<file path="src/rtl/d_e_md_issue_pkg.sv">
// rtl/d_e_md_issue_pkg.sv - mult/div control encodings shared by decoder, D/E issue and the mult/div unit
package d_e_md_issue_pkg;

    localparam logic [3:0] MD_MULT      = 4'b0000;
    localparam logic [3:0] MD_MULTU     = 4'b0001;
    localparam logic [3:0] MD_DIV       = 4'b0010;
    localparam logic [3:0] MD_DIVU      = 4'b0011;
    localparam logic [3:0] MD_MTHI      = 4'b0100;
    localparam logic [3:0] MD_MTLO      = 4'b0101;
    localparam logic [3:0] MD_MFHI      = 4'b0110;
    localparam logic [3:0] MD_MFLO      = 4'b0111;
    localparam logic [3:0] MD_CTRL_NONE = 4'b1111;

    // mult/multu/div/divu: the only codes that occupy the unit for many cycles
    function automatic logic is_long_op(input logic [3:0] ctrl);
        return ctrl[3:2] == 2'b00;
    endfunction

    // Any code 1xxx is treated as "no HI/LO use", not just 1111
    function automatic logic uses_md(input logic [3:0] ctrl);
        return ctrl[3] == 1'b0;
    endfunction

endpackage

</file>
<file path="src/rtl/d_e_md_issue_ctl.sv">
// rtl/d_e_md_issue_ctl.sv - mult/div start pulse, HI/LO structural stall and stall-cycle counter
module d_e_md_issue_ctl
    import d_e_md_issue_pkg::*;
#(
    parameter int CNT_W = 32
) (
    input  logic             clk,
    input  logic             reset,
    input  logic             i_d_valid,
    input  logic [3:0]       i_d_md_ctrl,
    input  logic             i_e_valid,
    input  logic [3:0]       i_e_md_ctrl,
    input  logic             i_e_hold,
    input  logic             i_md_busy,
    output logic             o_md_start,
    output logic             o_md_stall,
    output logic [CNT_W-1:0] o_md_stall_cnt
);

    logic             r_issued;
    logic [CNT_W-1:0] r_cnt;
    logic             w_md_start;
    logic             w_md_pending;
    logic             w_md_stall;

    assign w_md_start   = i_e_valid & is_long_op(i_e_md_ctrl) & ~r_issued;
    assign w_md_pending = w_md_start | i_md_busy;
    assign w_md_stall   = i_d_valid & uses_md(i_d_md_ctrl) & w_md_pending;

    // issued remembers a start already sent while E is frozen; any E load or bubble clears it
    always_ff @(posedge clk) begin
        if (reset) begin
            r_issued <= 1'b0;
        end else if (i_e_hold) begin
            if (w_md_start) begin
                r_issued <= 1'b1;
            end
        end else begin
            r_issued <= 1'b0;
        end
    end

    always_ff @(posedge clk) begin
        if (reset) begin
            r_cnt <= '0;
        end else if (w_md_stall && (r_cnt != {CNT_W{1'b1}})) begin
            r_cnt <= r_cnt + {{(CNT_W-1){1'b0}}, 1'b1};
        end
    end

    assign o_md_start     = w_md_start;
    assign o_md_stall     = w_md_stall;
    assign o_md_stall_cnt = r_cnt;

endmodule

</file>
<file path="src/rtl/d_e_md_issue.sv">
// rtl/d_e_md_issue.sv - D/E pipeline register with mult/div issue control
module d_e_md_issue
    import d_e_md_issue_pkg::*;
#(
    parameter int         CNT_W   = 32,
    parameter logic [3:0] MD_NONE = MD_CTRL_NONE
) (
    input  logic             clk,
    input  logic             reset,
    input  logic [31:0]      D_instr,
    input  logic [31:0]      D_pc,
    input  logic [31:0]      D_rs_val,
    input  logic [31:0]      D_rt_val,
    input  logic [3:0]       D_md_ctrl,
    input  logic             D_valid,
    input  logic             hz_stall,
    input  logic             e_hold,
    input  logic             md_busy,
    output logic             stall_D,
    output logic [31:0]      E_instr,
    output logic [31:0]      E_pc,
    output logic [31:0]      E_A,
    output logic [31:0]      E_B,
    output logic [3:0]       E_md_ctrl,
    output logic             E_valid,
    output logic             md_start,
    output logic [CNT_W-1:0] md_stall_cnt
);

    logic [31:0] r_instr;
    logic [31:0] r_pc;
    logic [31:0] r_a;
    logic [31:0] r_b;
    logic [3:0]  r_md_ctrl;
    logic        r_valid;
    logic        w_md_stall;

    d_e_md_issue_ctl #(
        .CNT_W (CNT_W)
    ) u_ctl (
        .clk            (clk),
        .reset          (reset),
        .i_d_valid      (D_valid),
        .i_d_md_ctrl    (D_md_ctrl),
        .i_e_valid      (r_valid),
        .i_e_md_ctrl    (r_md_ctrl),
        .i_e_hold       (e_hold),
        .i_md_busy      (md_busy),
        .o_md_start     (md_start),
        .o_md_stall     (w_md_stall),
        .o_md_stall_cnt (md_stall_cnt)
    );

    assign stall_D = hz_stall | w_md_stall | e_hold;

    // Hold outranks bubble so a frozen E keeps its instruction even while D is stalled
    always_ff @(posedge clk) begin
        if (reset) begin
            r_instr   <= '0;
            r_pc      <= '0;
            r_a       <= '0;
            r_b       <= '0;
            r_md_ctrl <= MD_NONE;
            r_valid   <= 1'b0;
        end else if (e_hold) begin
            r_instr   <= r_instr;
        end else if (hz_stall || w_md_stall) begin
            r_instr   <= '0;
            r_pc      <= '0;
            r_a       <= '0;
            r_b       <= '0;
            r_md_ctrl <= MD_NONE;
            r_valid   <= 1'b0;
        end else begin
            r_instr   <= D_instr;
            r_pc      <= D_pc;
            r_a       <= D_rs_val;
            r_b       <= D_rt_val;
            r_md_ctrl <= D_valid ? D_md_ctrl : MD_NONE;
            r_valid   <= D_valid;
        end
    end

    assign E_instr   = r_instr;
    assign E_pc      = r_pc;
    assign E_A       = r_a;
    assign E_B       = r_b;
    assign E_md_ctrl = r_md_ctrl;
    assign E_valid   = r_valid;

endmodule

</file>
<file path="config.mk">
export PLATFORM = asap7
export DESIGN_NAME = d_e_md_issue
export DESIGN_NICKNAME = d
export VERILOG_FILES = /design/src/rtl/d_e_md_issue_pkg.sv /design/src/rtl/d_e_md_issue_ctl.sv /design/src/rtl/d_e_md_issue.sv
export SDC_FILE = /design/constraint.sdc
export NUM_CORES = 1
export LEC_CHECK = 0
export BUFFER_PORTS_ARGS = -buffer_cell BUFx3_ASAP7_75t_R
export CAP_MARGIN = 5
export CORE_MARGIN = 2
export CORE_UTILIZATION = 53
export CORNER = BC
export CTS_CLUSTER_DIAMETER = 5
export DETAILED_ROUTE_END_ITERATION = 7
export PLACE_DENSITY = 0.91
export SYNTH_ARGS = -nofsm -noshare
export SYNTH_HDL_FRONTEND = slang
export SYNTH_SLANG_ARGS = --single-unit
export TNS_END_PERCENT = 50
</file>
<file path="constraint.sdc">
# times in ps, capacitances in fF
create_clock -name clk -period 445 [get_ports clk]
set_input_delay 22.25 -clock clk [delete_from_list [all_inputs] [get_ports clk]]
set_output_delay 22.25 -clock clk [all_outputs]
set_load 1 [all_outputs]
</file>
Yosys cells after proc, flatten, opt, wreduce, memory -nomap -nowiden
Cells that the tools add are included.
- bits in registers: 166
- output and inout port bits: 167
- word-level logic and storage cells: 31
- $add $sub $neg: 1
- equality and inequality tests: 1
- multiplexer cells: 7
- bitwise logic cells: 10
- reduce and logical (&&, ||, !) cells: 4
- operators by type and width (operator ; count):
    32-bit two-way mux ; 4
    32-bit by 1-bit adder with 32-bit output, second input constant ; 1
    32-bit != test, second input constant ; 1
    4-bit two-way mux ; 2
    1-bit AND ; 4
    1-bit NOT ; 3
    1-bit bitwise OR ; 3
    2-bit logical NOT ; 1
    2-bit OR reduction ; 1
    1-bit logical AND ; 1
    1-bit logical OR ; 1
    1-bit two-way mux ; 1

Longest topological paths before layout
Gate-level depths: netlist (run 1).
- depth in word-level cells: 7
- depth in mapped cells: 7
- gate-level depth less buffers: 5

Modules after synthesis
Synthesis (run 1) repeated with hierarchy kept, for this count alone.
- cells, all modules: 654
- area total of the unflattened synthesis: 89.959 um^2
- modules (own cells, without submodules) (module ; instances ; cells each ; area an instance (um^2) ; sequential area each (um^2)):
    d_e_md_issue ; 1 ; 454 ; 65.275 ; 38.783
    d_e_md_issue_ctl ; 1 ; 200 ; 24.684 ; 9.623

Worst setup path after synthesis (run 1)
Ideal clock, no wire load.
- path kind: register -> register
- from: register u_ctl.r_cnt[2], in the netlist u_ctl.o_md_stall_cnt[2]
- to: register u_ctl.r_cnt[10], in the netlist u_ctl.o_md_stall_cnt[10]
- library setup time: 15.2 ps
- data arrival time: 202.9 ps
- slack: 226.9 ps
- stages on the path, launching flop included: 7
- path buffers: 1
- cell sequence: DFFHQNx1 OR4x1 OR3x1 OR4x2 BUFx6f NAND2x1 OA211x2
- word-level cells in the longest chain between the ends: 2
- elaborated cells between the ends (all ways): 3
- those cells by class: 1 x add/sub; 1 x eq/ne; 1 x reduce/logical
- ends and longest elaborated chain (item ; RTL line ; source):
    from (decl) ; d_e_md_issue_ctl.sv:21 ; logic [CNT_W-1:0] r_cnt;
    from (signal assigned) ; d_e_md_issue_ctl.sv:47 ; r_cnt <= r_cnt + {{(CNT_W-1){1'b0}}, 1'b1};
    parallel branches: the longest is 2 deep, another holds 32-bit by 1-bit adder with 32-bit output ; - ;
Several ways; the timed one is not identified.
A chain may end at the register's enable or synchronous reset.

Worst setup path after layout (run 1)
- from: register r_md_ctrl[3], in the netlist E_md_ctrl[3]
- to: register r_b[11], in the netlist E_B[11]
- word-level cells in the longest chain between the ends: 7
- ends and longest elaborated chain (item ; RTL line ; source):
    from (decl) ; d_e_md_issue.sv:34 ; logic [3:0] r_md_ctrl;
    from (signal assigned) ; d_e_md_issue.sv:79 ; r_md_ctrl <= D_valid ? D_md_ctrl : MD_NONE;
    2-bit logical NOT ; d_e_md_issue_pkg.sv:16 ; return ctrl[3:2] == 2'b00;
    1-bit AND (2 in a row) ; d_e_md_issue_ctl.sv:26 ; assign w_md_start = i_e_valid & is_long_op(i_e_md_ctrl) & ~r_issued;
    1-bit bitwise OR ; d_e_md_issue_ctl.sv:27 ; assign w_md_pending = w_md_start | i_md_busy;
    1-bit AND ; d_e_md_issue_ctl.sv:28 ; assign w_md_stall = i_d_valid & uses_md(i_d_md_ctrl) & w_md_pending;
    1-bit logical OR ; d_e_md_issue.sv:67 ; end else if (hz_stall || w_md_stall) begin
    32-bit two-way mux ; d_e_md_issue.sv:67 ;
    to (signal assigned) ; d_e_md_issue.sv:78 ; r_b <= D_rt_val;
    to (decl) ; d_e_md_issue.sv:33 ; logic [31:0] r_b;
Every way passes these cells.

==> flow_summary_export.csv, run 1 <==
group,metric,value,unit
run_status,run_status,"finished, final reports clean",
timing,setup_tns,0,ps
setup_path,required_time_reported_for_the_critical_path_endpoint,502,ps
clock_tree,clock_latency,63,ps
die,initial_utilization,0.5424,
yosys,synth_top_area_frac,0.5248,
global_routing,number_of_global_route_vias_before_repair,8985,
yosys,synth-seq-cells,166,
route,final_antenna_net_count,0,
placement,placedInstanceArea,118.2,um^2
cells_and_area,layout-drive-gt1-share,0.5632,
die,rows,48,
power,p_per_area,8969,nW/um^2
clock_tree,cts_repair_resize_count,0,
clock_tree,cts_post_setup_buffers_inserted,0,
timing,unrepaired_setup_endpoints_after_global_routing,"no",
clock_tree,ctsHoldBuffers,216,
route,wl_m3,2.159,mm
timing,hold_ws,5.147,ps
yosys,ys_top_cells_by_area,"DFFHQNx1_ASAP7_75t_R, AO32x1_ASAP7_75t_R, INVx1_ASAP7_75t_R",
route,vias,11210,
yosys,netlist.top_cell.by_area,"DFFHQNx1_ASAP7_75t_R",
job,maxCapViolations,0,
route,drt-m2-wl,1.174,mm
timing,finalSetupViolCount,0,
route,dr_wl_m4,815,um
yosys,yosysSeqAreaShare,0.5248,
yosys,synth.cell_area,92.23,um^2
cells_and_area,register_area,48.41,um^2
route,routed_via_count_divided_by_cell_count,7.654,
yosys,yosys_warnings,1,
timing,fmaxAchievable,3.274,GHz
placement,portBuffers,304,
timing,timing.final.ws_setup,139.6,ps
setup_path,critical_path_class,"flop to flop",
clock_tree,clkSlewWorstSetupHoldPaths,15,ps
timing,timing.final.hold_violations,0,
die,core_region_area,170.1,um^2
global_routing,gr_overflow_total,0,
route,routedWlPerCell,3.077,um
cells_and_area,insertedDiodeCount,0,
power,total_leakage_power,100.2,nW
timing,slew_violations,0,
global_routing,grt_use_total,0.1413,
cells_and_area,finish.instance_area,153.3,um^2
die,die_h,17.19,um
cells_and_area,num-fill-cells,503,
route,post-route-drc-count,0,
setup_path,timing.critical_path.from_type,"flop",
die,die_area,295.5,um^2
cells_and_area,flow.area_growth_from_synthesis,66.19,%
cells_and_area,layout.nets,1495,
die,dieWidth,17.19,um
clock_tree,ctsHtreeMaxLevel,4,
route,drt_wl_total,4.508,mm
placement,routabilityCongestion,0.5868,
cells_and_area,finalNonFillerCells,1465,
timing,slew-limit-headroom,0.2468,
yosys,synth_cell_type_count,28,
setup_path,worstSetupEndpointType,"flop",
global_routing,grt_pass1_wl,5.258,mm
clock_tree,clock_sink_count,166,
global_routing,grt_start_max_net_pins,154,
timing,tightestPinTransition,241.0,ps
timing,timing.final.crit_period,305.4,ps
cells_and_area,mostFrequentLayoutCell,"BUFx2_ASAP7_75t_R",
route,drc_violation_total_after_the_first_tritonroute_iteration,513,
power,peak_supply_drop,4032,uV
clock_tree,cts-buffers-inserted,17,
timing,final.setup_skew,4.342,ps
timing,timing.final.crit_share,0.6864,
die,top_level_ports,305,
yosys,synthesis.nets,823,
clock_tree,tritoncts_clock_tree,"built",
worst_hold_path,hold_path_class,"input port to flop",
cells_and_area,layout.cells.most_common_list,"BUFx2_ASAP7_75t_R, BUFx3_ASAP7_75t_R, INVx1_ASAP7_75t_R, DFFHQNx1_ASAP7_75t_R, AO32x1_ASAP7_75t_R",
yosys,post_synth.cell_area_avg,0.1346,um^2
yosys,syn-instance-count,685,
clock_tree,clockBufferDepth,2,
route,first_pass_iters,5,
placement,post-place-ws,162.3,ps
setup_path,crit_fanout,68,
placement,dp_hpwl,2.075,mm
setup_path,cp_data_arrival_time,362,ps
cells_and_area,footprint_of_the_multi_input_gates,32.28,um^2
placement,place_inst,1038,
clock_tree,ctsRootBufferMaster,"BUFx4_ASAP7_75t_R",
-- cell families after synthesis --
kind of cell	synth area share
flops	0.5248
compound gates	0.2313
buf+inv	0.1252
simple gates	0.1187
-- layout make-up --
type	instances	share of cell area
clock buffer	22	0.03177
clock inverter	9	0.008656
timing repair buffer	703	0.3643
tap	96	0.01826
sequential	166	0.3158
multi-input combinational	292	0.2106
inverter	177	0.05060
-- Yosys cell counts, drive strengths merged --
cell / n
INV: 177
DFFHQN: 166
OA21: 2
NOR3: 4
AO31: 3
AND4: 5
OR4: 25
OA211: 11
OA31: 1
OR2: 11
NOR2: 9
AOI221: 2
AND5: 2
BUF: 50
AOI211: 6
OR5: 3
AOI22: 1
NAND2: 9
AND3: 20
OAI21: 5
AOI21: 3
AO21: 10
OR3: 20
AO32: 133
AND2: 7
-- report_power, final --
part	switching, mW	internal, mW
combinational	0.0836	0.119
clock	0.255	0.325
sequential	0.00782	0.585
-- path summary, 6_finish.rpt --
| kind | start | cells after the start | end | slack [ps] |
|---|---|---|---|---|
| worst min register to register | u_ctl.o_md_stall_cnt[31] | 1 | u_ctl.o_md_stall_cnt[31] | 40 |
| worst max-delay path | E_md_ctrl[3] | 6 | E_B[11] | 140 |
| worst max register to register | E_md_ctrl[3] | 6 | E_B[11] | 140 |
| worst min-delay path | D_valid | 4 | E_md_ctrl[3] | 5 |
-- sequential cells by signal (all words and copies together), names as in the netlist --
signal / flops
E_B: 32
u_ctl.o_md_stall_cnt: 32
E_pc: 32
E_A: 32
E_instr: 32
E_valid: 1
u_ctl.r_issued: 1
E_md_ctrl: 4
-- metal layers --
layer	global-route usage	part of all wire
M2	0.2542	0.26
M3	0.2808	0.48
M4	0.09110	0.18
M5	0.06800	0.079
M6	0	0.00022
M7	0	0
-- worst max-delay path, cell delays in order, from the launching register on --
cell and delay, ps:
DFFHQNx1_ASAP7_75t_R 48, NAND2x1_ASAP7_75t_R 19, OA31x2_ASAP7_75t_R 31, OA211x2_ASAP7_75t_R 82
BUFx6f_ASAP7_75t_R 42, AO32x1_ASAP7_75t_R 33, BUFx2_ASAP7_75t_R 16
-- metrics by stage --
stage	utilization	power [mW]
floorplan	-	0.6602
global placement	0.6951	0.7246
detailed placement	0.6951	0.7258
CTS	0.8242	1.312
global route	0.9013	1.389
finish	0.9013	1.375
Power figures use the tool's default switching activity.
==> run 2, diff against run 1 <==
- ABC_AREA: default -> 1
- CORE_UTILIZATION: 53 -> 47
- PLACE_DENSITY: 0.91 -> 0.82
- clock period: 445 -> 275 ps (I/O delays scaled with it)
==> run 2 against run 1 <==
Clock skew up 5.5 ps. First-iteration DRC count fell by 49%. Global-route usage decreased by 2.6 points. Core utilization is 11 points lower. Critical path type is now flop to output pin. Combinational power increased by 130%. Die area is 32% higher. Count of clock-buffer cells in the layout decreased by 2. Sequential cell count unchanged. Largest power group unchanged. Cell count grew 28%. Critical path depth down 1.
==> flow_summary_export.csv, run 2 <==
group,metric,value,unit
timing,final.setup_skew,9.844,ps
die,core_region_area,241.8,um^2
yosys,syn-instance-count,925,
setup_path,worstPathCellList,"NOR2x1, NAND2x1, AOI21x1, OR3x4, BUFx3",
yosys,postSynth.asyncResetShare,0,
route,routedWlPerCell,2.549,um
route,routed_via_count_divided_by_cell_count,6.507,
yosys,synth.cells.most_frequent,"INVx1_ASAP7_75t_R, NAND2x1_ASAP7_75t_R, DFFHQNx1_ASAP7_75t_R",
route,drt_wl_total,4.790,mm
power,final_total_power,2.371,mW
cells_and_area,finalNonFillerCells,1879,
timing,tightestPinTransition,149.1,ps
timing,slew_violations,0,
setup_path,worstSetupEndpointType,"output pin",
clock_tree,tritoncts_clock_tree,"built",
timing,finalSetupViolCount,0,
die,die_area,390.8,um^2
timing,timing.final.hold_violations,0,
setup_path,worst_path_dominant_cell_family,"simple AND/OR/NAND/NOR gates",
setup_path,critical_path_class,"flop to output pin",
cells_and_area,layout-drive-gt1-share,0.5252,
cells_and_area,insertedDiodeCount,0,
yosys,most_used_standard_cell_by_instance_count_after_synthesis,"INVx1_ASAP7_75t_R",
route,vias,12230,
route,final_antenna_net_count,0,
worst_hold_path,hold_path_class,"input port to flop",
cells_and_area,layout.cells.most_common_list,"BUFx2_ASAP7_75t_R, BUFx3_ASAP7_75t_R, INVx1_ASAP7_75t_R, NAND2x1_ASAP7_75t_R, DFFHQNx1_ASAP7_75t_R",
power,peak_supply_drop,5522,uV
die,die_h,19.77,um
global_routing,grt_use_total,0.1150,
setup_path,timing.critical_path.slowest_stage_cell,"OR3x4_ASAP7_75t_R",
yosys,postSynth.topFlopCell,"DFFHQNx1_ASAP7_75t_R",
cells_and_area,layout.nets,1890,
power,p_int,1.669,mW
yosys,synth.cell_area,116.9,um^2
power,switching_power,702.0,uW
setup_path,crit_path_max_incr_delay,53,ps
clock_tree,ctsHtreeMaxLevel,4,
setup_path,crit_fanout,14,
job,maxCapViolations,0,
power,p_per_area,12390,nW/um^2
power,clock_power_share,0.398,
placement,portBuffers,304,
yosys,post_synth.cell_area_avg,0.1263,um^2
timing,slew-limit-headroom,0.5341,
global_routing,gr_overflow_total,0,
power,total_leakage_power,120.9,nW
die,top_level_ports,305,
clock_tree,clkSlewWorstSetupHoldPaths,15,ps
clock_tree,clock_sink_count,166,
setup_path,cp_data_arrival_time,242,ps
power,power.sequential.fraction,0.409,
die,initial_utilization,0.4832,
setup_path,path_buf_inv,1,
yosys,synth-seq-cells,166,
global_routing,number_of_global_route_vias_before_repair,10170,
placement,place_inst,1307,
yosys,synth_top_area_frac,0.4142,
yosys,yosysSeqAreaShare,0.4142,
route,first_pass_iters,4,
timing,timing.final.crit_period,256.1,ps
power,power.share.switching,0.2960,
yosys,synth_cell_type_count,26,
global_routing,grt_start_max_net_pins,72,
route,drc_violation_total_after_the_first_tritonroute_iteration,260,
timing,timing.final.crit_share,0.9314,
placement,dp_hpwl,2.477,mm
cells_and_area,flow.area_growth_from_synthesis,63.79,%
clock_tree,clockBufferDepth,2,
yosys,netlist.top_cell.by_area,"DFFHQNx1_ASAP7_75t_R",
power,comb_power_share,0.193,
clock_tree,ctsRootBufferMaster,"BUFx4_ASAP7_75t_R",
clock_tree,clock_latency,68,ps
setup_path,timing.critical_path.from_type,"flop",
timing,unrepaired_setup_endpoints_after_global_routing,"no",
die,rows,57,
yosys,yosys_warnings,1,
die,dieWidth,19.77,um
timing,setup_tns,0,ps
yosys,synthesis.nets,1063,
clock_tree,cts-buffers-inserted,17,
cells_and_area,mostFrequentLayoutCell,"BUFx2_ASAP7_75t_R",
global_routing,grt_pass1_wl,5.639,mm
yosys,ys_top_cells_by_area,"DFFHQNx1_ASAP7_75t_R, OAI22x1_ASAP7_75t_R, NAND2x1_ASAP7_75t_R",
timing,fmaxAchievable,3.904,GHz
setup_path,required_time_reported_for_the_critical_path_endpoint,261,ps
route,post-route-drc-count,0,
run_status,run_status,"finished, final reports clean",
placement,routabilityCongestion,0.5842,
[run 2: cell count changes in the layout (fill, tap and decap cells not counted), sizes merged, moves of 7 or more]
| cell | delta |
|---|---|
| OAI22 | +129 |
| OR3 | -18 |
| CKINVDC | +7 |
| OAI21 | +19 |
| BUF | +156 |
| OR4 | -23 |
| INV | +11 |
| NOR2 | +85 |
| AO32 | -133 |
| NAND2 | +181 |
| AND3 | -11 |
| OR2 | -9 |
| OA211 | -11 |
| AOI21 | +27 |
[run 2: final cells by class]
cell class | instances | area (um^2)
tap | 114 | 3.324
timing repair buffer | 861 | 67.87
fill | 926 | 50.43
clock inverter | 12 | 3.412
inverter | 192 | 8.486
sequential | 166 | 48.41
multi-input combinational | 514 | 55.75
clock buffer | 20 | 4.155
[run 2: cells by family after synthesis]
logic type	Yosys count	synth area share
XOR/XNOR	1	0.001372
buffers and inverters	246	0.1099
AND/OR/NAND/NOR	317	0.2495
AO/OA/AOI/OAI	195	0.2250
flip-flops	166	0.4142
[run 2: worst paths after layout]
path / slack [ps] / endpoint / cells after the start / from
setup / recovery: 19 / stall_D / 5 / E_valid
hold / removal: 1 / u_ctl.o_md_stall_cnt[20] / 6 / md_busy
setup reg to reg: 20 / u_ctl.o_md_stall_cnt[31] / 9 / u_ctl.o_md_stall_cnt[0]
hold reg to reg: 41 / E_A[27] / 1 / E_A[27]
[run 2: power by group through the flow]
stage / Clock [mW] / Combinational (mW) / Sequential, mW
2_1_floorplan: 0 / 0.155 / 0.996
3_3_place_gp: 0 / 0.277 / 0.998
3_5_place_dp: 0 / 0.279 / 0.997
4_1_cts: 0.930 / 0.357 / 0.968
5_1_grt: 0.967 / 0.469 / 0.970
6_report: 0.943 / 0.458 / 0.970
[run 2: timing repair]
| item | 4_1_cts | 5_1_grt |
|---|---|---|
| endpoints found under the hold margin | 145 | 84 |
| hold buffers | 272 | 267 |
| setup endpoints to repair | 0 | 1 |
| setup buffers | 0 | 0 |
| resized for setup | 0 | 0 |
[run 2: metrics by stage]
step	setup WS [ps]	hold slack (ps)	utilization	cell area, um^2
floorplan	68.16	15.32	-	116.9
global placement	35.43	27.22	0.5973	144.4
detailed placement	31.69	27.69	0.5973	144.4
CTS	4.729	-38.31	0.7106	171.8
global route	10.55	1.990	0.7915	191.4
finish	18.88	1.089	0.7915	191.4
[run 2: worst min-delay path: cells and delay by family]
family	cells	cell delay [ps]
buf+inv	2	15
simple gates	2	18
compound gates	2	31
[run 2: layer usage]
layer,global-route usage,vias up,routed length (um)
M7,0,-,6
M6,0,2,0
M5,0.06219,2,362
M4,0.07420,284,653
M3,0.2334,1155,2450
M2,0.1963,6237,1317
M1,-,4547,-
==> run 3, diff against run 2 <==
- BUFFER_PORTS_ARGS: -buffer_cell BUFx3_ASAP7_75t_R -> -buffer_cell BUFx4_ASAP7_75t_R
==> run 3 against run 2 <==
The flow now finishes with violations (max-slew violations). Critical endpoint unchanged. Sequential cell count is the same. Cell count down 5.9%. Critical path depth increased by 1. Maximum frequency up 1.6%. Largest cell class unchanged.
==> flow_summary_export.csv, run 3 (synthesis gave the netlist of run 2 again) <==
group,metric,value,unit
route,wl_m3,2.201,mm
route,drt_wl_total,4.348,mm
die,die_h,19.77,um
power,p_per_area,12020,nW/um^2
timing,tightestPinTransition,337.1,ps
run_status,violations,"max-slew violations",
die,top_level_ports,305,
timing,finalSetupViolCount,0,
timing,final.setup_skew,5.145,ps
timing,slew-limit-headroom,-0.05358,
setup_path,reg2reg_depth,8,
route,topRoutingLayerUsed,"M5",
timing,slew_violations,37,
route,vias,11390,
timing,timing.final.crit_share,0.9167,
cells_and_area,layout.cells.most_common_list,"BUFx2_ASAP7_75t_R, BUFx4_ASAP7_75t_R, INVx1_ASAP7_75t_R, NAND2x1_ASAP7_75t_R, DFFHQNx1_ASAP7_75t_R",
timing,fmaxAchievable,3.967,GHz
clock_tree,clkSlewWorstSetupHoldPaths,16,ps
placement,routabilityCongestion,0.5950,
run_status,run_status,"complete, but fails checks",
setup_path,timing.critical_path.from_type,"flop",
global_routing,number_of_global_route_vias_before_repair,10270,
die,dieWidth,19.77,um
setup_path,crit_path_max_incr_delay,41,ps
worst_hold_path,hold_path_depth,4,
cells_and_area,layout-drive-gt1-share,0.4937,
setup_path,worstSetupEndpointType,"output pin",
power,total_leakage_power,116.1,nW
placement,place_inst,1306,
cells_and_area,num-fill-cells,993,
setup_path,rr_startpoint,"u_ctl.o_md_stall_cnt[0]",
route,drc_violation_total_after_the_first_tritonroute_iteration,188,
setup_path,critical_path_class,"flop to output pin",
clock_tree,clockBufferDepth,2,
route,dr_wl_m4,594,um
timing,timing.final.hold_violations,0,
clock_tree,ctsHtreeMaxLevel,4,
route,first_pass_iters,4,
route,drt-m2-wl,1.221,mm
cells_and_area,finalNonFillerCells,1769,
setup_path,path_buf_inv,2,
route,post-route-drc-count,0,
cells_and_area,finish.instance_area,186.5,um^2
timing,timing.final.crit_period,252.1,ps
placement,dp_hpwl,2.514,mm
die,die_area,390.8,um^2
setup_path,required_time_reported_for_the_critical_path_endpoint,261,ps
power,peak_supply_drop,6019,uV
clock_tree,clock_sink_count,166,
cells_and_area,insertedDiodeCount,0,
setup_path,worstPathCellList,"AND2x2, NAND2x1, AOI21x1, OR3x4, BUFx12f, BUFx4",
route,final_antenna_net_count,0,
die,initial_utilization,0.4832,
global_routing,grt_use_total,0.1149,
clock_tree,tritoncts_clock_tree,"built",
die,core_region_area,241.8,um^2
route,routed_via_count_divided_by_cell_count,6.438,
cells_and_area,layout.nets,1780,
worst_hold_path,hold_start,"reset",
setup_path,timing.critical_path.slowest_stage_cell,"DFFHQNx1_ASAP7_75t_R",
clock_tree,cts-buffers-inserted,17,
timing,unrepaired_setup_endpoints_after_global_routing,"no",
worst_hold_path,hold_path_class,"input port to flop",
clock_tree,ctsRootBufferMaster,"BUFx4_ASAP7_75t_R",
die,rows,57,
setup_path,crit_fanout,24,
timing,setup_tns,0,ps
clock_tree,clock_latency,64,ps
placement,portBuffers,304,
setup_path,r2r_slack,28,ps
setup_path,worst_path_dominant_cell_family,"simple AND/OR/NAND/NOR gates",
worst_hold_path,holdPathEnd,"u_ctl.o_md_stall_cnt[31]",
setup_path,cp_data_arrival_time,238,ps
placement,placedInstanceArea,149.0,um^2
setup_path,r2r-end,"u_ctl.o_md_stall_cnt[29]",
cells_and_area,flow.area_growth_from_synthesis,59.56,%
global_routing,gr_overflow_total,0,
global_routing,grt_start_max_net_pins,117,
cells_and_area,mostFrequentLayoutCell,"BUFx2_ASAP7_75t_R",
job,maxCapViolations,0,
global_routing,grt_pass1_wl,5.658,mm
route,routedWlPerCell,2.458,um
run 3: cell count changes in the layout (fill, tap and decap cells not counted), moves of 2 or more:
cell | before | now
INVx5_ASAP7_75t_R | 0 | 3
CKINVDCx6p67_ASAP7_75t_R | 3 | 1
BUFx4_ASAP7_75t_R | 1 | 305
BUFx6f_ASAP7_75t_R | 7 | 9
CKINVDCx8_ASAP7_75t_R | 2 | 0
BUFx2_ASAP7_75t_R | 539 | 431
BUFx3_ASAP7_75t_R | 315 | 9
INVx3_ASAP7_75t_R | 3 | 6
run 3: cell type report:
class	count	area [um^2]	area share
clock buffers	19	3.514	0.01884
clock inverters	13	2.420	0.01298
inverters	192	8.486	0.04551
multi-input cells	513	55.65	0.2985
flip-flops and latches	166	48.41	0.2596
well taps	114	3.324	0.01783
repair buffers	752	64.66	0.3468
run 3: worst max-delay path by stage:
| stage | start | end | slack, ps | cells after the start |
|---|---|---|---|---|
| 4_1_cts | E_md_ctrl[3] | stall_D | 3 | 6 |
| 6_report | E_md_ctrl[3] | stall_D | 23 | 6 |
| 3_5_place_dp | u_ctl.o_md_stall_cnt[0] | u_ctl.o_md_stall_cnt[21] | 30 | 9 |
| 2_1_floorplan | u_ctl.o_md_stall_cnt[0] | u_ctl.o_md_stall_cnt[11] | 68 | 8 |
| 3_3_place_gp | u_ctl.o_md_stall_cnt[0] | u_ctl.o_md_stall_cnt[21] | 32 | 9 |
| 5_1_grt | E_md_ctrl[3] | stall_D | 12 | 6 |
run 3: power breakdown:
part,switching (mW),internal [mW]
clock,0.424,0.391
sequential,0.0242,0.946
combinational,0.195,0.261
total,0.643,1.60
run 3: routing by layer:
layer / up-vias / GRT usage
M6: 0 / 0
M1: 4325 / -
M2: 5886 / 0.1952
M3: 915 / 0.2375
M4: 262 / 0.07908
M7: - / 0
M5: 0 / 0.05247
run 3: through the flow:
step / setup WS (ps) / hold WS [ps] / utilization / total power [mW]
floorplan: 68.16 / 15.32 / - / 1.151
global placement: 32.31 / 33.91 / 0.6160 / 1.297
detailed placement: 29.52 / 33.88 / 0.6160 / 1.298
CTS: 2.871 / -31.36 / 0.7224 / 2.165
global route: 11.79 / 0.8024 / 0.7710 / 2.278
finish: 22.91 / 1.150 / 0.7710 / 2.240
run 3: worst register-to-register path, delay by kind of cell (launching register included):
family                 cells  stage delay, ps
AOI/OAI and AO/OA          1              21
buffers and inverters      1              42
DFF                        1              56
and+or+nand+nor            6             118
run 3: timing repair:
item,in CTS,in global routing
setup buffers,0,2
hold endpoints to repair,144,69
setup endpoints to repair,1,1
pin swaps,1,1
hold buffers,270,159
resized for setup,2,0
